File: src/rtl/fir_decimator_if.sv
// Valid/ready bundle between the FIR stage, the decimator and its consumer.
// The slave side is the decimator; the master side is whoever drives samples
// and drains results.
interface fir_decimator_if #(
    parameter int IN_W  = 10,
    parameter int DEPTH = 4
) ();
    localparam int LVL_W = $clog2(DEPTH + 1);

    // Sample input (always accepted, no ready)
    logic             in_valid;
    logic [IN_W-1:0]  in_data;

    // Result output with backpressure
    logic             out_valid;
    logic             out_ready;
    logic [IN_W-1:0]  out_data;

    // Status and control
    logic [LVL_W-1:0] level;
    logic             overflow;
    logic             clr_ovf;

    modport slave (
        input  in_valid,
        input  in_data,
        input  out_ready,
        input  clr_ovf,
        output out_valid,
        output out_data,
        output level,
        output overflow
    );

    modport master (
        output in_valid,
        output in_data,
        output out_ready,
        output clr_ovf,
        input  out_valid,
        input  out_data,
        input  level,
        input  overflow
    );
endinterface

File: src/rtl/fir_decimator.sv
// Block-average decimator for the FIR output stream.
// Every 2^LOG2N valid samples are summed and averaged with round-half-up; the
// result is pushed into a small FIFO presented on a valid/ready port. A result
// that finds the FIFO full (and no pop in the same cycle) is dropped and a
// sticky overflow flag is raised.
module fir_decimator #(
    parameter int IN_W  = 10,
    parameter int LOG2N = 2,
    parameter int DEPTH = 4
) (
    input  logic           clk,
    input  logic           rst,
    fir_decimator_if.slave bus
);
    localparam int N     = 1 << LOG2N;
    localparam int ACC_W = IN_W + LOG2N;
    localparam int PTR_W = $clog2(DEPTH);
    localparam int LVL_W = $clog2(DEPTH + 1);

    // Last sample index of a block, rounding bias and full-FIFO occupancy
    localparam logic [LOG2N-1:0] CNT_LAST = LOG2N'(N - 1);
    localparam logic [ACC_W-1:0] HALF     = ACC_W'(N / 2);
    localparam logic [LVL_W-1:0] FULL     = LVL_W'(DEPTH);

    // Accumulation state
    logic [ACC_W-1:0] acc_q, acc_d;
    logic [LOG2N-1:0] cnt_q, cnt_d;

    // FIFO state
    logic [IN_W-1:0]  mem_q [DEPTH];
    logic [IN_W-1:0]  mem_d [DEPTH];
    logic [PTR_W-1:0] rd_ptr_q, rd_ptr_d;
    logic [PTR_W-1:0] wr_ptr_q, wr_ptr_d;
    logic [LVL_W-1:0] level_q, level_d;
    logic             overflow_q, overflow_d;

    // Per-cycle decisions
    logic             block_done;
    logic [ACC_W-1:0] block_sum;
    logic [IN_W-1:0]  result;
    logic             pop;
    logic             push;
    logic             drop;

    // Accumulate valid samples and form the rounded average on the last one
    // NOTE: every signal written in always_comb gets a default first, so no
    // path through the block can leave it unassigned and infer a latch.
    always_comb begin
        acc_d      = acc_q;
        cnt_d      = cnt_q;
        block_done = 1'b0;
        // The sum plus the half-LSB bias tops out at N*(2^IN_W-1)+N/2, which
        // is below N*2^IN_W, so ACC_W bits never wrap and the shifted result
        // always fits IN_W bits without saturation.
        block_sum  = acc_q + ACC_W'(bus.in_data);
        result     = IN_W'((block_sum + HALF) >> LOG2N);

        if (bus.in_valid) begin
            if (cnt_q == CNT_LAST) begin
                block_done = 1'b1;
                acc_d      = '0;
                cnt_d      = '0;
            end else begin
                acc_d = block_sum;
                cnt_d = cnt_q + LOG2N'(1);
            end
        end
    end

    // FIFO control: pop on handshake, push on block completion, drop if full
    always_comb begin
        mem_d    = mem_q;
        rd_ptr_d = rd_ptr_q;
        wr_ptr_d = wr_ptr_q;
        level_d  = level_q;

        pop  = (level_q != '0) && bus.out_ready;
        // A pop in the same cycle frees the slot the push needs, so a full
        // FIFO still takes the result: the head advances while the tail
        // overwrites the slot being read out this cycle.
        push = block_done && ((level_q != FULL) || pop);
        drop = block_done && !push;

        if (push) begin
            mem_d[wr_ptr_q] = result;
            wr_ptr_d        = wr_ptr_q + PTR_W'(1);
        end
        if (pop) begin
            rd_ptr_d = rd_ptr_q + PTR_W'(1);
        end

        if (push && !pop) begin
            level_d = level_q + LVL_W'(1);
        end else if (pop && !push) begin
            level_d = level_q - LVL_W'(1);
        end
    end

    // Sticky overflow: a drop takes priority over a clear in the same cycle
    always_comb begin
        overflow_d = overflow_q;
        if (drop) begin
            overflow_d = 1'b1;
        end else if (bus.clr_ovf) begin
            overflow_d = 1'b0;
        end
    end

    // State registers with asynchronous active-low reset
    // NOTE: sequential state uses non-blocking assignments so every flop
    // samples the pre-edge values, independent of statement order.
    always_ff @(posedge clk or negedge rst) begin
        if (!rst) begin
            acc_q      <= '0;
            cnt_q      <= '0;
            rd_ptr_q   <= '0;
            wr_ptr_q   <= '0;
            level_q    <= '0;
            overflow_q <= 1'b0;
            // NOTE: the storage is reset as well because out_data reads the
            // head slot directly and must show 0 while the FIFO is empty after
            // reset; this keeps the memory in flops rather than a RAM macro.
            for (int i = 0; i < DEPTH; i++) begin
                mem_q[i] <= '0;
            end
        end else begin
            acc_q      <= acc_d;
            cnt_q      <= cnt_d;
            rd_ptr_q   <= rd_ptr_d;
            wr_ptr_q   <= wr_ptr_d;
            level_q    <= level_d;
            overflow_q <= overflow_d;
            mem_q      <= mem_d;
        end
    end

    // Outputs come from registers and storage only; out_ready never reaches
    // them combinationally.
    assign bus.out_valid = (level_q != '0);
    assign bus.out_data  = mem_q[rd_ptr_q];
    assign bus.level     = level_q;
    assign bus.overflow  = overflow_q;

endmodule

File: src/flat_wrapper.sv
// flat-port wrapper written by rule: the top's interface ports become plain ports
module fir_decimator_flat 
#(
    parameter int IN_W  = 10,
    parameter int LOG2N = 2,
    parameter int DEPTH = 4
)
  (clk, rst, bus_in_valid, bus_in_data, bus_out_ready, bus_clr_ovf, bus_out_valid, bus_out_data, bus_level, bus_overflow);
  fir_decimator_if #(.IN_W(IN_W), .DEPTH(DEPTH)) bus_i ();
  input  logic clk;
  input  logic rst;
  input wire logic [$bits(bus_i.in_valid)-1:0] bus_in_valid;
  input wire logic [$bits(bus_i.in_data)-1:0] bus_in_data;
  input wire logic [$bits(bus_i.out_ready)-1:0] bus_out_ready;
  input wire logic [$bits(bus_i.clr_ovf)-1:0] bus_clr_ovf;
  output wire logic [$bits(bus_i.out_valid)-1:0] bus_out_valid;
  output wire logic [$bits(bus_i.out_data)-1:0] bus_out_data;
  output wire logic [$bits(bus_i.level)-1:0] bus_level;
  output wire logic [$bits(bus_i.overflow)-1:0] bus_overflow;
  assign bus_i.in_valid = bus_in_valid;
  assign bus_i.in_data = bus_in_data;
  assign bus_i.out_ready = bus_out_ready;
  assign bus_i.clr_ovf = bus_clr_ovf;
  assign bus_out_valid = bus_i.out_valid;
  assign bus_out_data = bus_i.out_data;
  assign bus_level = bus_i.level;
  assign bus_overflow = bus_i.overflow;
  fir_decimator #(.IN_W(IN_W), .LOG2N(LOG2N), .DEPTH(DEPTH)) u_core (.clk(clk), .rst(rst), .bus(bus_i));
endmodule
File: config.mk
export PLATFORM = ihp-sg13g2
export DESIGN_NAME = fir_decimator_flat
export DESIGN_NICKNAME = d
export VERILOG_FILES = /design/src/rtl/fir_decimator_if.sv /design/src/rtl/fir_decimator.sv /design/src/flat_wrapper.sv
export SDC_FILE = /design/constraint.sdc
export NUM_CORES = 1
export LEC_CHECK = 0
export BUFFER_PORTS_ARGS = -buffer_cell sg13g2_buf_2
export CORE_ASPECT_RATIO = 1.75
export CORE_UTILIZATION = 55
export CTS_CLUSTER_SIZE = 7
export DETAILED_ROUTE_END_ITERATION = 16
export HOLD_SLACK_MARGIN = 0.05
export PLACE_DENSITY = 0.78
export SLEW_MARGIN = 20
export SYNTH_ARGS = -nofsm -noshare
export SYNTH_HDL_FRONTEND = slang
export SYNTH_SLANG_ARGS = --single-unit
File: constraint.sdc
create_clock -name clk -period 2.3 [get_ports clk]
set_clock_uncertainty 0.2 [all_clocks]
set_input_delay 0.345 -clock clk [delete_from_list [all_inputs] [get_ports clk]]
set_output_delay 0.345 -clock clk [all_outputs]
set_load 0.01 [all_outputs]
File: ihp-sg13g2_excerpts/config.mk
# From ihp-sg13g2/config.mk (excerpt)
# A value set with ?= is a default, which the design's own settings replace.
export DONT_USE_CELLS += \
sg13g2_lgcp_1 \
sg13g2_sighold \
sg13g2_slgcp_1 \
sg13g2_dfrbp_2
export IO_PLACER_V ?= Metal2
export IO_PLACER_H ?= Metal3
export CORE_MARGIN ?= 17.5
export PLACE_DENSITY ?= 0.65
export MIN_ROUTING_LAYER    ?= Metal2
export MAX_ROUTING_LAYER    ?= Metal5
File: ihp-sg13g2_excerpts/tech.lef
# From ihp-sg13g2/lef/sg13g2_tech.lef (excerpt)
LAYER Metal1
  TYPE ROUTING ;
  DIRECTION HORIZONTAL ;
  PITCH 0.42 ;
  WIDTH 0.16 ;
END Metal1
LAYER Metal2
  TYPE ROUTING ;
  DIRECTION VERTICAL ;
  PITCH 0.48 ;
  WIDTH 0.20 ;
END Metal2
LAYER Metal3
  TYPE ROUTING ;
  DIRECTION HORIZONTAL ;
  PITCH 0.42 ;
  WIDTH 0.20 ;
END Metal3
LAYER Metal4
  TYPE ROUTING ;
  DIRECTION VERTICAL ;
  PITCH 0.48 ;
  WIDTH 0.20 ;
END Metal4
LAYER Metal5
  TYPE ROUTING ;
  DIRECTION HORIZONTAL ;
  PITCH 0.42 ;
  WIDTH 0.20 ;
END Metal5
# From ihp-sg13g2/lef/sg13g2_stdcell.lef (excerpt)
SITE CoreSite
  CLASS CORE ;
  SIZE 0.48 BY 3.78 ;
END CoreSite
File: ihp-sg13g2_excerpts/setRC.tcl
# From ihp-sg13g2/setRC.tcl (excerpt)
# kohm/um and pF/um, for estimates until the routed wires are extracted.
set_layer_rc -layer Metal2 -resistance 2.53519E-03 -capacitance 1.69121E-04
set_layer_rc -layer Metal3 -resistance 1.54329E-03 -capacitance 1.82832E-04
set_layer_rc -layer Metal4 -resistance 6.31424E-04 -capacitance 1.66454E-04
set_layer_rc -layer Metal5 -resistance 6.84051E-04 -capacitance 8.57431E-05
set_wire_rc -signal -resistance 2.07259E-03 -capacitance 1.73072E-04
set_wire_rc -clock -resistance 2.48603E-03 -capacitance 1.44812E-04
File: ihp-sg13g2_excerpts/cells.lib
/* Excerpt of the cell library that the flow read, with its values unchanged. Cells: for some kinds
   of gate, the type with the most instances after synthesis (run 1). Some cells of the worst setup
   path after synthesis (run 1) are included. Some of that path's arcs have their delay table, with
   only the index points near the path's slews and loads. Where several tables fit an arc's edges,
   the slowest sets its delay; tables that set no delay on this path are left out. The other tables
   are samples, cut to their first index points. Other cells, attributes and tables are omitted. */
/* ihp-sg13g2/lib/sg13g2_stdcell_typ_1p20V_25C.lib */
library (sg13g2_stdcell_typ_1p20V_25C) {
  delay_model : table_lookup;
  capacitive_load_unit (1,pf);
  leakage_power_unit : "1pW";
  time_unit : "1ns";
  voltage_unit : "1V";
  input_threshold_pct_fall : 50;
  input_threshold_pct_rise : 50;
  nom_temperature : 25;
  nom_voltage : 1.2;
  output_threshold_pct_fall : 50;
  output_threshold_pct_rise : 50;
  slew_lower_threshold_pct_fall : 20;
  slew_lower_threshold_pct_rise : 20;
  slew_upper_threshold_pct_fall : 80;
  slew_upper_threshold_pct_rise : 80;
  operating_conditions (sg13g2_stdcell_typ_1p20V_25C) {
    process : 1;
    temperature : 25;
    voltage : 1.2;
  }
  lu_table_template (TIMING_DELAY_7x7ds1) {
    variable_1 : input_net_transition;
    variable_2 : total_output_net_capacitance;
  }
  power_lut_template (passive_POWER_7x1ds1) {
    variable_1 : input_transition_time;
  }
  cell (sg13g2_a21o_1) {
    area : 12.7008;
    pin (X) {
      direction : "output";
      function : "((A1*A2)+B1)";
      max_capacitance : 0.3;
      timing () {
        related_pin : "B1";
        timing_sense : positive_unate;
        timing_type : combinational;
        when : "(A1 * !A2)";
        cell_fall (TIMING_DELAY_7x7ds1) {
          index_1 ("0.0186, 0.0966");
          index_2 ("0.001, 0.0234");
          values ( \
            "0.0901402, 0.154753", \
            "0.12255, 0.187535" \
          );
        }
      }
    }
    pin (A1) {
      direction : "input";
      capacitance : 0.00271758;
    }
    pin (A2) {
      direction : "input";
      capacitance : 0.00280734;
    }
    pin (B1) {
      direction : "input";
      capacitance : 0.00263163;
    }
  }
  cell (sg13g2_and2_2) {
    area : 10.8864;
    pin (X) {
      direction : "output";
      function : "(A*B)";
      max_capacitance : 0.6;
      timing () {
        related_pin : "A";
        timing_sense : positive_unate;
        timing_type : combinational;
        cell_fall (TIMING_DELAY_7x7ds1) {
          index_1 ("0.0186, 0.0966");
          index_2 ("0.001, 0.0468");
          values ( \
            "0.0697202, 0.133796", \
            "0.107872, 0.173003" \
          );
        }
      }
    }
    pin (A) {
      direction : "input";
      capacitance : 0.00253864;
    }
    pin (B) {
      direction : "input";
      capacitance : 0.00255322;
    }
  }
  cell (sg13g2_buf_8) {
    area : 23.5872;
    pin (X) {
      direction : "output";
      function : "A";
      max_capacitance : 2.4;
      timing () {
        related_pin : "A";
        timing_sense : positive_unate;
        timing_type : combinational;
        cell_fall (TIMING_DELAY_7x7ds1) {
          index_1 ("0.0186, 0.0966, 0.174");
          index_2 ("0.001, 0.1872, 0.312");
          values ( \
            "0.0630408, 0.128584, 0.164302", \
            "0.100198, 0.166951, 0.202729", \
            "0.124937, 0.193854, 0.229647" \
          );
        }
      }
    }
    pin (A) {
      direction : "input";
      capacitance : 0.00856578;
    }
  }
  cell (sg13g2_dfrbpq_1) {
    area : 48.9888;
    cell_leakage_power : 510.516;
    pin (Q) {
      direction : "output";
      function : "IQ";
      max_capacitance : 0.3;
    }
    pin (CLK) {
      direction : "input";
      capacitance : 0.00276968;
      internal_power () {
        rise_power (passive_POWER_7x1ds1) {
          index_1 ("0.0186, 0.0966, 0.174");
          values ( \
            "0.0110468, 0.0106605, 0.0106869" \
          );
        }
      }
    }
    pin (D) {
      direction : "input";
      capacitance : 0.00141962;
    }
    pin (RESET_B) {
      direction : "input";
      capacitance : 0.00508666;
    }
    ff (IQ,IQN) {
      clear : "RESET_B'";
      clocked_on : "CLK";
      next_state : "D";
    }
  }
  cell (sg13g2_mux2_2) {
    area : 19.9584;
    pin (X) {
      direction : "output";
      function : "(!S*A0)+(S*A1)";
      max_capacitance : 0.6;
      timing () {
        related_pin : "S";
        timing_sense : positive_unate;
        timing_type : combinational;
        when : "(!A0 * A1)";
        cell_fall (TIMING_DELAY_7x7ds1) {
          index_1 ("0.0186, 0.0966");
          index_2 ("0.001, 0.0468");
          values ( \
            "0.129359, 0.208098", \
            "0.16078, 0.239513" \
          );
        }
      }
    }
    pin (A0) {
      direction : "input";
      capacitance : 0.00277208;
    }
    pin (A1) {
      direction : "input";
      capacitance : 0.00287527;
    }
    pin (S) {
      direction : "input";
      capacitance : 0.00504218;
    }
  }
  cell (sg13g2_nand2_1) {
    area : 7.2576;
    cell_leakage_power : 81.2456;
    pin (Y) {
      direction : "output";
      function : "!(A*B)";
      max_capacitance : 0.3;
    }
    pin (A) {
      direction : "input";
      capacitance : 0.00288593;
    }
    pin (B) {
      direction : "input";
      capacitance : 0.00297812;
    }
  }
  cell (sg13g2_nor2_2) {
    area : 10.8864;
    pin (Y) {
      direction : "output";
      function : "!(A+B)";
      max_capacitance : 0.3;
      timing () {
        related_pin : "B";
        timing_sense : negative_unate;
        timing_type : combinational;
        cell_fall (TIMING_DELAY_7x7ds1) {
          index_1 ("0.174, 0.3294");
          index_2 ("0.001, 0.0234");
          values ( \
            "0.0485818, 0.112864", \
            "0.060578, 0.150354" \
          );
        }
      }
    }
    pin (A) {
      direction : "input";
      capacitance : 0.00580332;
    }
    pin (B) {
      direction : "input";
      capacitance : 0.00560432;
    }
  }
  cell (sg13g2_o21ai_1) {
    area : 9.072;
    cell_leakage_power : 126.64;
    pin (Y) {
      direction : "output";
      function : "!((A1+A2)*B1)";
      max_capacitance : 0.3;
    }
    pin (A1) {
      direction : "input";
      capacitance : 0.00337155;
    }
    pin (A2) {
      direction : "input";
      capacitance : 0.0033406;
    }
    pin (B1) {
      direction : "input";
      capacitance : 0.00320963;
    }
  }
  cell (sg13g2_or4_2) {
    area : 16.3296;
    pin (X) {
      direction : "output";
      function : "(A+B+C+D)";
      max_capacitance : 0.6;
      timing () {
        related_pin : "C";
        timing_sense : positive_unate;
        timing_type : combinational;
        cell_rise (TIMING_DELAY_7x7ds1) {
          index_1 ("0.0186, 0.0966");
          index_2 ("0.001, 0.0468");
          values ( \
            "0.0727112, 0.145715", \
            "0.115733, 0.189655" \
          );
        }
      }
    }
    pin (A) {
      direction : "input";
      capacitance : 0.00256792;
    }
    pin (B) {
      direction : "input";
      capacitance : 0.00249513;
    }
    pin (C) {
      direction : "input";
      capacitance : 0.0024635;
    }
    pin (D) {
      direction : "input";
      capacitance : 0.00237806;
    }
  }
}
======== Word-level counts from Yosys, hierarchy flattened ========
Index checks and enable logic that the tools add are counted.
storage, ports and cells
  bits in registers ....................... 62
  input port bits ......................... 15
  output and inout bits ................... 15
  word-level logic and storage cells ...... 50
cells by class
  $add $sub $neg .......................... 7
  $lt $le $gt $ge ......................... 3
  equality and inequality tests ........... 2
  mux-type cells .......................... 14
  bitwise logic cells ..................... 2
  reductions and logical operators ........ 12
operators with widths
  cell                     count
  $bwmux W40               1
  $mux W10                 3
  $bmux W10 S2             1
  $demux W10 S2            1
  $add A12 B10 Y12         1
  $add A12 B2 Y12 const B  1
  $mux W12                 1
  $add A2 B1 Y2 const B    3
  $ge A3 B3 Y1 const B     2
  $logic_and A1 B1 Y1      6
  $mux W3                  2
  $not A2 Y3               2
  $mux W1                  4
  $reduce_bool A2 Y1       2
  $add A3 B1 Y3 const B    1
  $lt A3 B1 Y1 const B     1
  $ne A3 B3 Y1 const B     1
  $reduce_bool A3 Y1       1
  $sub A3 B1 Y3 const B    1
  $eq A2 B2 Y1 const B     1
  $logic_not A1 Y1         2
  $mux W2                  1
  $logic_or A1 B1 Y1       1

======== Depth between registers and ports, before layout ========
Gate-level depths: netlist (run 1).
  depth after elaboration ................. 8
  gate-level depth with buffers ........... 14
  depth with buffers taken out ............ 10

======== Worst setup path before layout (run 1) ========
Ideal clock, no wire load.
  path type ............................... input to register
  start ................................... input bus_in_data[0]
  end ..................................... register u_core.mem_q[19] (netlist bit)
  setup time .............................. 0.127 ns
  data arrival time ....................... 1.944 ns
  slack ................................... 0.028 ns
  cell stages on the path ................. 12
  buffers on the path ..................... 2
  cells stage by stage .................... and2_2 -> buf_8 -> a221oi_1 -> nor2_2 -> mux2_2 -> a221oi_1 -> nor2_2 -> a21o_1 -> a221oi_1 -> buf_4 -> or4_2 -> nand3_1
on the way
  longest elaborated chain between the ends .. 3
ends and longest elaborated chain
  what                  line                  source
  from (decl)           flat_wrapper.sv:13    input wire logic [$bits(bus_i.in_data)-1:0] bus_in_data;
  $add A12 B10 Y12      fir_decimator.sv:55   block_sum = acc_q + ACC_W'(bus.in_data);
  $add A12 B2 Y12       fir_decimator.sv:56   result = IN_W'((block_sum + HALF) >> LOG2N);
  $bwmux W40            fir_decimator.sv:85   mem_d[wr_ptr_q] = result;
  to (signal assigned)  fir_decimator.sv:133  mem_q <= mem_d;
  to (decl)             fir_decimator.sv:30   logic [IN_W-1:0] mem_q [DEPTH];
No other way between the ends.
A chain may end at the register's enable or synchronous reset.

======== Final worst setup path (run 1) ========
  start ................................... register u_core.acc_q[1]
  end ..................................... register u_core.mem_q[38] (netlist bit)
on the way
  longest elaborated chain between the ends .. 3
ends and longest elaborated chain
  what                    line                  source
  from (decl)             fir_decimator.sv:26   logic [ACC_W-1:0] acc_q, acc_d;
  from (signal assigned)  fir_decimator.sv:114  acc_q <= '0;
  from (signal assigned)  fir_decimator.sv:127  acc_q <= acc_d;
  $add A12 B10 Y12        fir_decimator.sv:55
  $add A12 B2 Y12         fir_decimator.sv:56
  $bwmux W40              fir_decimator.sv:85
No other way between the ends.

======== Cells and area after synthesis (run 1), for the excerpt's cell types ========
instances and area
  cell type         count  area of all instances (um2)
  o21ai_1           69     626.0
  nand2_1           64     464.5
  dfrbpq_1          62     3,037.3
  a21o_1            7      88.9
  buf_8             5      117.9
  or4_2             5      81.6
  nor2_2            4      43.5
  mux2_2            3      59.9
  and2_2            1      10.9
  other types (30)  269    3,018.9
  total             489    7,549.5

======== Worst setup path after synthesis (run 1), arc by arc ========
Ideal clock, no wire load.
launch
  path type ............................... input to register
  arrival at the input port ............... 0.3450 ns
arcs
  cell type  arc    edge in and out  input transition (ns)  load capacitance (pF)  cell delay (ns)  arrival at the output (ns)
  and2_2     A->X   fall->fall       0.0000                 0.0084                 0.0710           0.4160
  buf_8      A->X   fall->fall       0.0297                 0.0194                 0.0748           0.4908
  a221oi_1   B2->Y  fall->rise       0.0233                 0.0152                 0.2352           0.7260
  nor2_2     B->Y   rise->fall       0.2555                 0.0131                 0.0968           0.8229
  mux2_2     S->X   fall->fall       0.0705                 0.0117                 0.1686           0.9915
  a221oi_1   A2->Y  fall->rise       0.0498                 0.0167                 0.2713           1.2628
  nor2_2     A->Y   rise->fall       0.2750                 0.0136                 0.1151           1.3779
  a21o_1     B1->X  fall->fall       0.0794                 0.0080                 0.1357           1.5137
  a221oi_1   B2->Y  fall->rise       0.0427                 0.0039                 0.1418           1.6555
  buf_4      A->X   rise->rise       0.1187                 0.0239                 0.1401           1.7956
  or4_2      C->X   rise->rise       0.0447                 0.0031                 0.0905           1.8861
  nand3_1    B->Y   rise->fall       0.0253                 0.0014                 0.0582           1.9443
end of the path
  data arrival time ....................... 1.9443 ns
  required time ........................... 1.9727 ns
  slack ................................... 0.0284 ns

==> results_dict.tcl, run 1 <==
set metrics [dict create \
    first_pass_grt_wire_length_um 23900 \
    pwrdens_mw_per_mm2 646.6 \
    floorplan.die_area_mm2 0.02348 \
    buffer_ports.inserted 29 \
    htreeDepth 4 \
    violations_in_the_final_reports "fanout limit" \
    die_span_in_y_um 190.0 \
    ant_nets 0 \
    synth_cell_types 39 \
    worst-endpoint-required_ps 2260 \
    min-delay-path-class "flip-flop to flip-flop" \
    synthToLayoutAreaGrowth_pct 19.63 \
    slew_violations 0 \
    criticalPathCategory "flip-flop to flip-flop" \
    clockPowerShare_pct 24.2 \
    final_cell_mix "sg13g2_buf_1 (81), sg13g2_o21ai_1 (69), sg13g2_nand2_1 (64)" \
    post-layout-total-power_mw 5.840 \
    most_common_library_cell_in_the_layout_ignoring_fill_and_taps "sg13g2_buf_1" \
    maxCapViolCount 0 \
    post_route_cells_drive_above_1_share_pct 16.75 \
    maximum_vdd_ir_drop_mv 7.322 \
    rr_startpoint "u_core.acc_q[1]" \
    worst_slack_ps 76.97 \
    clock_slew_at_the_register_clock_pins_of_the_worst_setup_and_hold_paths_ps 30 \
    seq_area_frac_synth_pct 40.23 \
    setup.reg_to_reg.worst_slack_ps 80 \
    cts-root-buf "sg13g2_buf_8" \
    max_fanout_violation_count 1 \
    die_w_um 123.6 \
    clock_sink_count 62 \
    synth-warning-count 1 \
    timing.critical_path.slowest_stage_cell "sg13g2_nor4_2" \
    cts-buffers-inserted 17 \
    tritoncts "done" \
    yosys_register_bits 62 \
    hold_path_startpoint "u_core.mem_q[36]" \
    r2r_cells 14 \
    pwr-share-comb_pct 35.3 \
    routed_wl_um 14810 \
    setup_repair_after_global_routing_missed_its_margin "true" \
    detail_route.drc_violations 0 \
    slew_of_the_pin_with_the_lowest_slew_margin_ps 392.6 \
    initial_core_util_pct 56.84 \
    routabilityCongestion 0.5066 \
    setup_viol_count_final 0 \
    total_nets_final 612 \
    slew_limit_headroom_pct 84.34 \
    worstSetupStartpointType "flip-flop" \
    path_cells "a22oi_1, buf_1, nor3_2, buf_1, o21ai_1, buf_1, nand4_1, a22oi_1, buf_2, nand3b_1, and3_1, nand4_1, nor4_2, o21ai_1" \
    hold_slack_ps 81.29 \
    detail_route.wl_per_cell_um 24.80 \
    grt_antenna_before_repair 0 \
    syn_nets 504 \
    cp_max_fo 6 \
    endpoint_kind_of_the_worst_setup_timing_path "flip-flop" \
    p_seq_share_pct 40.5 \
    layout_worst_path_cycle_share_pct 96.65 \
    cts-root-to-sink-buffers 2 \
    total_of_fill_cells_in_the_finished_design 645 \
    drtIter0Drc 336 \
    std_cell_rows 40 \
    worst_hold_path.endpoint "u_core.mem_q[36]" \
    overflow 0 \
    router_iterations_before_antenna_repair 4 \
    most_frequent_cp_cell "sg13g2_buf_1" \
    dp_hpwl_um 11440 \
    regToRegEndpoint "u_core.mem_q[38]" \
    vias_in_the_first_global_route 3724 \
    internal_power_mw 4.121 \
    grt.total_usage_pct 8.864 \
    core_mm2 0.01328 \
    floorplan.io_pins 30 \
    leakagePower_nw 328.6 \
    final_period_minus_worst_setup_slack_ps 2223 \
    timing_hold_violations_final 0 \
    tap_cells 0 \
    slowest_delay_ps 220 \
    postSynthAreaPerCell_um2 15.44 \
    place_ws_ps -210.0 \
    run_status "finished, violations left" \
    fmax_mhz 449.8 \
    arrival_ps 2180 \
    vias 3944 \
    vias_per_cell 6.606 \
    p_sw_mw 1.719 \
    netSwitchingFraction_pct 29.43 \
    mappedNetlistArea_mm2 0.007550 \
    min_path_cells 2 \
    insertion_delay_ps 290 \
    maximum_number_of_pins_on_one_net_before_global_route_repair 17 \
    syn_inst 489 \
    num_antenna_cells 0 \
]
-- worst max-delay path, delay by kind of cell, from the launching register on --
family	cells	cell delay, ps
simple gates	6	710
flops	1	200
compound gates	4	530
buf+inv	4	470
-- worst max-delay path by stage --
stage / start / endpoint / slack [ps] / cells past startpoint
floorplan: bus_in_data[0] / u_core.mem_q[19] / 30 / 12
global placement: bus_in_data[1] / u_core.mem_q[36] / -90 / 13
detailed placement: bus_in_data[1] / u_core.mem_q[38] / -210 / 13
CTS: u_core.acc_q[1] / u_core.mem_q[38] / 3 / 13
global route: u_core.acc_q[1] / u_core.mem_q[18] / -50 / 14
finish: u_core.acc_q[1] / u_core.mem_q[38] / 80 / 14
-- power by group through the flow --
| stage | clock network [mW] | registers (mW) | logic, mW |
|---|---|---|---|
| finish | 1.41 | 2.37 | 2.06 |
| global route | 1.47 | 2.41 | 2.27 |
| CTS | 1.42 | 2.36 | 1.97 |
| detailed placement | 0 | 2.36 | 1.95 |
| global placement | 0 | 2.34 | 1.88 |
| floorplan | 0 | 2.22 | 1.52 |
-- logic make-up after synthesis --
kind of cell / share of synthesized area (%)
compound gates: 13.94
buf+inv: 7.282
flops: 40.23
xor+xnor: 6.537
simple gates: 23.29
mux: 8.724
-- routing by layer --
layer   share of wire (%)  GRT usage (%)  up-vias  wire (um)
Metal3                 33          10.04      151       4880
Metal1                  -              -     1973          -
Metal2                 59          27.39     1820       8775
Metal5                  0              0        -          0
Metal4                7.8         0.4187        0       1149
-- layout make-up --
cell class / count / area, um2 / area share [%]
multi-input cells: 360 / 4010 / 44.40
flip-flops and latches: 62 / 3046 / 33.73
repair buffers: 133 / 1087 / 12.03
clock buffers: 17 / 749.3 / 8.297
inverters: 23 / 128.8 / 1.426
clock inverters: 2 / 10.89 / 0.1205
-- synth_stat cells (all sizes together) --
cell type	count	share of area [%]
o21ai	69	8.3
mux2	15	3.7
and3	2	0.34
mux4	10	5.0
xor2	8	1.5
a221oi	8	1.5
nor4	5	0.87
or2	4	0.50
nor2	33	3.4
nand3b	7	1.2
xnor2	26	5.0
and2	7	0.87
or4	6	1.3
a21o	7	1.2
dfrbpq	62	40
or3	5	0.89
nand2b	6	0.72
nor2b	2	0.24
inv	23	1.7
nor3	23	2.9
nand2	64	6.2
nand4	9	1.3
a22oi	7	1.0
buf	44	5.6
and4	3	0.58
nand3	18	2.2
a21oi	16	1.9
-- metrics by stage --
step / utilization [%] / std cells / TNS (ps) / cell area (um2)
after global routing: 68.01 / 597 / -359.1 / 9032
after CTS: 66.57 / 583 / 0 / 8842
final: 68.01 / 597 / 0 / 9032
after floorplan: - / 489 / 0 / 7550
after global placement: 60.56 / 560 / -905.7 / 8043
after detailed placement: 60.56 / 560 / -2451 / 8043
-- flip-flops by register name (all words and copies together), names as in the netlist --
name / flops
u_core.wr_ptr_q: 2
u_core.bus.overflow: 1
u_core.bus.level: 3
u_core.cnt_q: 2
u_core.rd_ptr_q: 2
u_core.acc_q: 12
u_core.mem_q: 40
-- timing repair --
item,in CTS,in global routing
hold endpoints to repair,1,0
hold buffers,1,0
setup buffers,3,14
gates cloned,0,0
resized for setup,0,19
setup endpoints to repair,8,21
pin swaps,3,25
Power figures use the tool's default switching activity.
==> run 2: changes to the inputs <==
--- a/config.mk
+++ b/config.mk
@@ -7,11 +7,13 @@
 export LEC_CHECK = 0
 export BUFFER_PORTS_ARGS = -buffer_cell sg13g2_buf_2
 export CORE_ASPECT_RATIO = 1.75
-export CORE_UTILIZATION = 55
+export CORE_UTILIZATION = 50
+export CTS_BUF_LIST = sg13g2_buf_2 sg13g2_buf_4 sg13g2_buf_8
 export CTS_CLUSTER_SIZE = 7
 export DETAILED_ROUTE_END_ITERATION = 16
+export GPL_ROUTABILITY_DRIVEN = 0
 export HOLD_SLACK_MARGIN = 0.05
-export PLACE_DENSITY = 0.78
+export PLACE_DENSITY = 0.72
 export SLEW_MARGIN = 20
 export SYNTH_ARGS = -nofsm -noshare
 export SYNTH_HDL_FRONTEND = slang
==> results_dict.tcl, run 2 (synthesis gave the netlist of run 1 again) <==
set metrics [dict create \
    slew_of_the_pin_with_the_lowest_slew_margin_ps 345.2 \
    timing_hold_violations_final 0 \
    floorplan.io_pins 30 \
    metal4_length_um 1057 \
    floorplan.die_area_mm2 0.02527 \
    routed_wl_um 14030 \
    rr_startpoint "u_core.acc_q[1]" \
    setup_repair_after_global_routing_missed_its_margin "true" \
    tritoncts "done" \
    vias 3857 \
    grt.total_usage_pct 7.951 \
    ant_nets 0 \
    p_seq_share_pct 44.7 \
    slew_limit_headroom_pct 86.23 \
    pwr-share-comb_pct 39.5 \
    cts-root-to-sink-buffers 2 \
    total_nets_final 610 \
    max_fanout_violation_count 1 \
    cts-buffers-inserted 17 \
    most_common_library_cell_in_the_layout_ignoring_fill_and_taps "sg13g2_buf_1" \
    maximum_number_of_pins_on_one_net_before_global_route_repair 17 \
    vias_in_the_first_global_route 3579 \
    leakagePower_nw 424.3 \
    hold_slack_ps 79.55 \
    maxCapViolCount 0 \
    final_period_minus_worst_setup_slack_ps 2211 \
    setup_viol_count_final 0 \
    worst-endpoint-required_ps 2200 \
    violations_in_the_final_reports "fanout limit" \
    layout_worst_path_cycle_share_pct 96.12 \
    worstSetupStartpointType "input port" \
    post-layout-total-power_mw 5.214 \
    cts-root-buf "sg13g2_buf_8" \
    hold_path_startpoint "u_core.mem_q[17]" \
    netSwitchingFraction_pct 30.61 \
    criticalPathCategory "input port to flip-flop" \
    overflow 0 \
    cts-hold-fix-buffers 0 \
    router_iterations_before_antenna_repair 4 \
    synthToLayoutAreaGrowth_pct 14.42 \
    num_antenna_cells 0 \
    clock_slew_at_the_register_clock_pins_of_the_worst_setup_and_hold_paths_ps 30 \
    largest_reg_flops 40 \
    dp_hpwl_um 11280 \
    std_cell_rows 42 \
    fmax_mhz 452.4 \
    arrival_ps 2110 \
    slew_violations 0 \
    worstSetupStartpoint "bus_in_data[1]" \
    die_w_um 127.9 \
    buffer_ports.inserted 29 \
    drtIter0Drc 271 \
    core_mm2 0.01463 \
    die_span_in_y_um 197.6 \
    maximum_vdd_ir_drop_mv 6.864 \
    run_status "finished, violations left" \
    wirelength_metal2_um 8118 \
    clockPowerShare_pct 15.8 \
    wl_metal3_um 4850 \
    final_cell_mix "sg13g2_buf_1 (86), sg13g2_o21ai_1 (69), sg13g2_nand2_1 (64)" \
    vias_per_cell 6.482 \
    endpoint_kind_of_the_worst_setup_timing_path "flip-flop" \
    pwrdens_mw_per_mm2 603.6 \
    insertion_delay_ps 220 \
    max_flop_register "u_core.mem_q" \
    tap_cells 0 \
    detail_route.drc_violations 0 \
    internal_power_mw 3.618 \
    initial_core_util_pct 51.60 \
    finalCoreUtilization_pct 59.04 \
    detail_route.wl_per_cell_um 23.57 \
    post_route_cells_drive_above_1_share_pct 15.29 \
    grt_antenna_before_repair 0 \
    htreeDepth 4 \
    cp_max_fo 6 \
    p_sw_mw 1.596 \
    clock_sink_count 62 \
    min-delay-path-class "flip-flop to flip-flop" \
    first_pass_grt_wire_length_um 22560 \
]
-- run 2: timing repair --
action,CTS,global route
setup endpoints to repair,0,18
setup buffers,0,13
gates resized for setup,0,15
-- run 2: routing by layer --
layer / share of wire (%) / global-route usage, %
Metal5: 0 / 0
Metal4: 7.5 / 0.09098
Metal3: 35 / 9.539
Metal2: 58 / 23.65
-- run 2: path summary, 6_finish.rpt --
check / to / slack (ps) / cells after the start
setup reg to reg: u_core.mem_q[18] / 90 / 13
setup / recovery: u_core.mem_q[18] / 90 / 14
hold / removal: u_core.mem_q[17] / 80 / 2
min in group asynchronous: u_core.mem_q[8] / 180 / 1
max in group asynchronous: u_core.rd_ptr_q[0] / 1230 / 3
hold reg to reg: u_core.mem_q[17] / 80 / 2
-- run 2: cell type report --
class,instances,area [um2]
sequential,62,3043
timing repair buffer,131,1052
clock inverter,2,10.89
fill,785,5993
inverter,23,128.8
multi-input combinational,360,4003
clock buffer,17,401.0
-- run 2: critical path, stage by stage --
cell             delay (ps)
sg13g2_buf_2             80
sg13g2_a22oi_1          110
sg13g2_buf_1            110
sg13g2_nor3_2            40
sg13g2_buf_2             90
sg13g2_o21ai_1          160
sg13g2_buf_2            130
sg13g2_nand4_1          110
sg13g2_a22oi_1          230
sg13g2_nand3b_1         130
sg13g2_and3_1           140
sg13g2_nand4_1          110
sg13g2_nor4_2           220
sg13g2_o21ai_1           90
-- run 2: power groups by stage --
stage / registers [mW] / clock network (mW) / logic [mW]
6_report: 2.33 / 0.824 / 2.06
3_5_place_dp: 2.34 / 0 / 1.99
4_1_cts: 2.33 / 0.840 / 1.99
3_3_place_gp: 2.33 / 0 / 1.93
2_1_floorplan: 2.22 / 0 / 1.52
5_1_grt: 2.38 / 0.885 / 2.27
-- run 2: per-stage QoR --
step | cells | setup TNS (ps) | setup slack [ps] | area [um2]
6_report | 595 | 0 | 89.36 | 8638
5_1_grt | 595 | -236.0 | -40.79 | 8638
4_1_cts | 582 | 0 | 7.099 | 8466
3_5_place_dp | 563 | -1567 | -141.7 | 8054
3_3_place_gp | 563 | -731.1 | -83.92 | 8054
2_1_floorplan | 489 | 0 | 28.39 | 7550
==> run 3: changes to the inputs <==
--- a/config.mk
+++ b/config.mk
@@ -7,6 +7,7 @@
 export LEC_CHECK = 0
 export BUFFER_PORTS_ARGS = -buffer_cell sg13g2_buf_2
 export CORE_ASPECT_RATIO = 1.75
+export CORE_MARGIN = 20
 export CORE_UTILIZATION = 50
 export CTS_BUF_LIST = sg13g2_buf_2 sg13g2_buf_4 sg13g2_buf_8
 export CTS_CLUSTER_SIZE = 7
@@ -14,6 +15,7 @@
 export GPL_ROUTABILITY_DRIVEN = 0
 export HOLD_SLACK_MARGIN = 0.05
 export PLACE_DENSITY = 0.72
+export REMOVE_ABC_BUFFERS = 1
 export SLEW_MARGIN = 20
 export SYNTH_ARGS = -nofsm -noshare
 export SYNTH_HDL_FRONTEND = slang
==> results_dict.tcl, run 3 (synthesis gave the netlist of run 1 again) <==
set metrics [dict create \
    run_status "finished, violations left" \
    violations_in_the_final_reports "fanout limit" \
    final_period_minus_worst_setup_slack_ps 2194 \
    leakagePower_nw 434.5 \
    die_span_in_y_um 202.6 \
    slew_limit_headroom_pct 89.75 \
    tritoncts "done" \
    buffer_ports.inserted 29 \
    detail_route.drc_violations 0 \
    slew_of_the_pin_with_the_lowest_slew_margin_ps 257.1 \
    maximum_vdd_ir_drop_mv 7.400 \
    vias 3766 \
    routed_wl_um 14030 \
    path_cells "a22oi_1, buf_2, o21ai_1, nand4_1, buf_1, nand4_1, a22oi_1, buf_2, o21ai_1, and3_1, nand4_1, nor4_2, o21ai_1" \
    setup.reg_to_reg.worst_slack_ps 110 \
    total_of_fill_cells_in_the_finished_design 832 \
    finalCoreUtilization_pct 57.40 \
    cts-root-to-sink-buffers 2 \
    arrival_ps 2090 \
    timing.critical_path.buf_inv 3 \
    pwrdens_mw_per_mm2 608.7 \
    regToRegEndpoint "u_core.mem_q[8]" \
    pwr-share-comb_pct 38.3 \
    std_cell_rows 42 \
    worst_hold_path.endpoint "u_core.mem_q[17]" \
    slowest_delay_ps 220 \
    criticalPathCategory "flip-flop to flip-flop" \
    max_fanout_violation_count 1 \
    final_cell_mix "sg13g2_o21ai_1 (69), sg13g2_nand2_1 (64), sg13g2_buf_1 (59)" \
    clockPowerShare_pct 16.4 \
    drtIter0Drc 220 \
    vias_per_cell 6.595 \
    post-layout-total-power_mw 5.139 \
    cp_top_family "simple AND/OR/NAND/NOR gates" \
    footprint_of_the_multi_input_gates_mm2 0.003968 \
    maximum_number_of_pins_on_one_net_before_global_route_repair 17 \
    p_seq_share_pct 45.3 \
    internal_power_mw 3.572 \
    htreeDepth 4 \
    worst_slack_ps 105.9 \
    setup_viol_count_final 0 \
    setup_repair_after_global_routing_missed_its_margin "true" \
    netSwitchingFraction_pct 30.48 \
    detail_route.wl_per_cell_um 24.57 \
    timing.critical_path.slowest_stage_cell "sg13g2_nor4_2" \
    place_ws_ps -127.4 \
    num_antenna_cells 0 \
    worst-endpoint-required_ps 2200 \
    grt.total_usage_pct 7.333 \
    cts-root-buf "sg13g2_buf_8" \
    rr_startpoint "u_core.acc_q[1]" \
    insertion_delay_ps 220 \
    floorplan.io_pins 30 \
    layout_worst_path_cycle_share_pct 95.40 \
    p_sw_mw 1.566 \
    dp_hpwl_um 11240 \
    grt_antenna_before_repair 0 \
    synthToLayoutAreaGrowth_pct 11.82 \
    core_mm2 0.01471 \
    clock_sink_count 62 \
    most_common_library_cell_in_the_layout_ignoring_fill_and_taps "sg13g2_o21ai_1" \
    ant_nets 0 \
    initial_core_util_pct 51.33 \
    cp_max_fo 6 \
    totalNegativeSetupSlack_ps 0 \
    floorplan.die_area_mm2 0.02692 \
    die_w_um 132.9 \
    cts-buffers-inserted 17 \
    vias_in_the_first_global_route 3554 \
    total_nets_final 586 \
    min-delay-path-class "flip-flop to flip-flop" \
    overflow 0 \
    max_flop_register "u_core.mem_q" \
    maxCapViolCount 0 \
    clock_slew_at_the_register_clock_pins_of_the_worst_setup_and_hold_paths_ps 30 \
    hold_path_startpoint "u_core.mem_q[17]" \
    r2r_cells 13 \
    fmax_mhz 455.8 \
    timing_hold_violations_final 0 \
    first_pass_grt_wire_length_um 22440 \
    tap_cells 0 \
    largest_reg_flops 40 \
    post_route_cells_drive_above_1_share_pct 15.76 \
    register_area_mm2 0.003045 \
    worstSetupStartpointType "flip-flop" \
    router_iterations_before_antenna_repair 4 \
    min_path_cells 2 \
    endpoint_kind_of_the_worst_setup_timing_path "flip-flop" \
    slew_violations 0 \
]
==> run 3: changes by cell type in the layout (fill, tap and decap cells not counted), sizes merged <==
cell / before / now
buf: 148 / 124
==> run 3: routing by layer <==
layer   up-vias  GRT usage, %  wire, um
Metal5        -             0         0
Metal4        0       0.05175       724
Metal3      146         9.296      5161
Metal2     1694         21.48      8141
Metal1     1926             -         -
==> run 3: metrics by stage <==
| step | cells | hold slack [ps] | instance area, um2 |
|---|---|---|---|
| after CTS | 568 | 83.04 | 8404 |
| after global placement | 549 | 71.38 | 7992 |
| after detailed placement | 549 | 75.71 | 7992 |
| after global routing | 571 | 101.1 | 8442 |
| after floorplan | 445 | 62.18 | 7129 |
| final | 571 | 82.91 | 8442 |
==> run 3: cell type report <==
| cell class | count | share of cell area, % |
|---|---|---|
| Inverter | 23 | 1.526 |
| Multi-Input combinational cell | 360 | 47.00 |
| Clock buffer | 17 | 4.750 |
| Timing Repair Buffer | 107 | 10.53 |
| Clock inverter | 2 | 0.1289 |
| Sequential cell | 62 | 36.06 |
==> run 3: power by group through the flow <==
stage / clock [mW] / sequential (mW) / combinational [mW]
6_report: 0.842 / 2.33 / 1.97
5_1_grt: 0.895 / 2.37 / 2.17
4_1_cts: 0.850 / 2.32 / 1.96
3_5_place_dp: 0 / 2.33 / 1.95
3_3_place_gp: 0 / 2.32 / 1.90
2_1_floorplan: 0 / 2.33 / 1.28
==> run 3: worst max path at each step <==
stage / depth (start not counted) / slack (ps) / startpoint / to
2_1_floorplan: 10 / -70 / bus_in_data[0] / u_core.mem_q[19]
3_3_place_gp: 14 / -60 / bus_in_data[1] / u_core.mem_q[8]
3_5_place_dp: 14 / -130 / bus_in_data[1] / u_core.mem_q[8]
6_report: 13 / 110 / u_core.acc_q[1] / u_core.mem_q[8]
4_1_cts: 13 / 40 / u_core.acc_q[1] / u_core.mem_q[8]
5_1_grt: 13 / -60 / u_core.acc_q[1] / u_core.mem_q[8]
==> run 3: what timing repair did <==
item	in CTS	in global routing
hold buffers	0	0
endpoints found under the setup margin	0	12
setup buffers	0	3
resized for setup	0	7
==> run 3: worst min-delay path, stage by stage (launching register included) <==
cell,delay (ps)
sg13g2_dfrbpq_1,180
sg13g2_nand2_1,40
sg13g2_o21ai_1,40
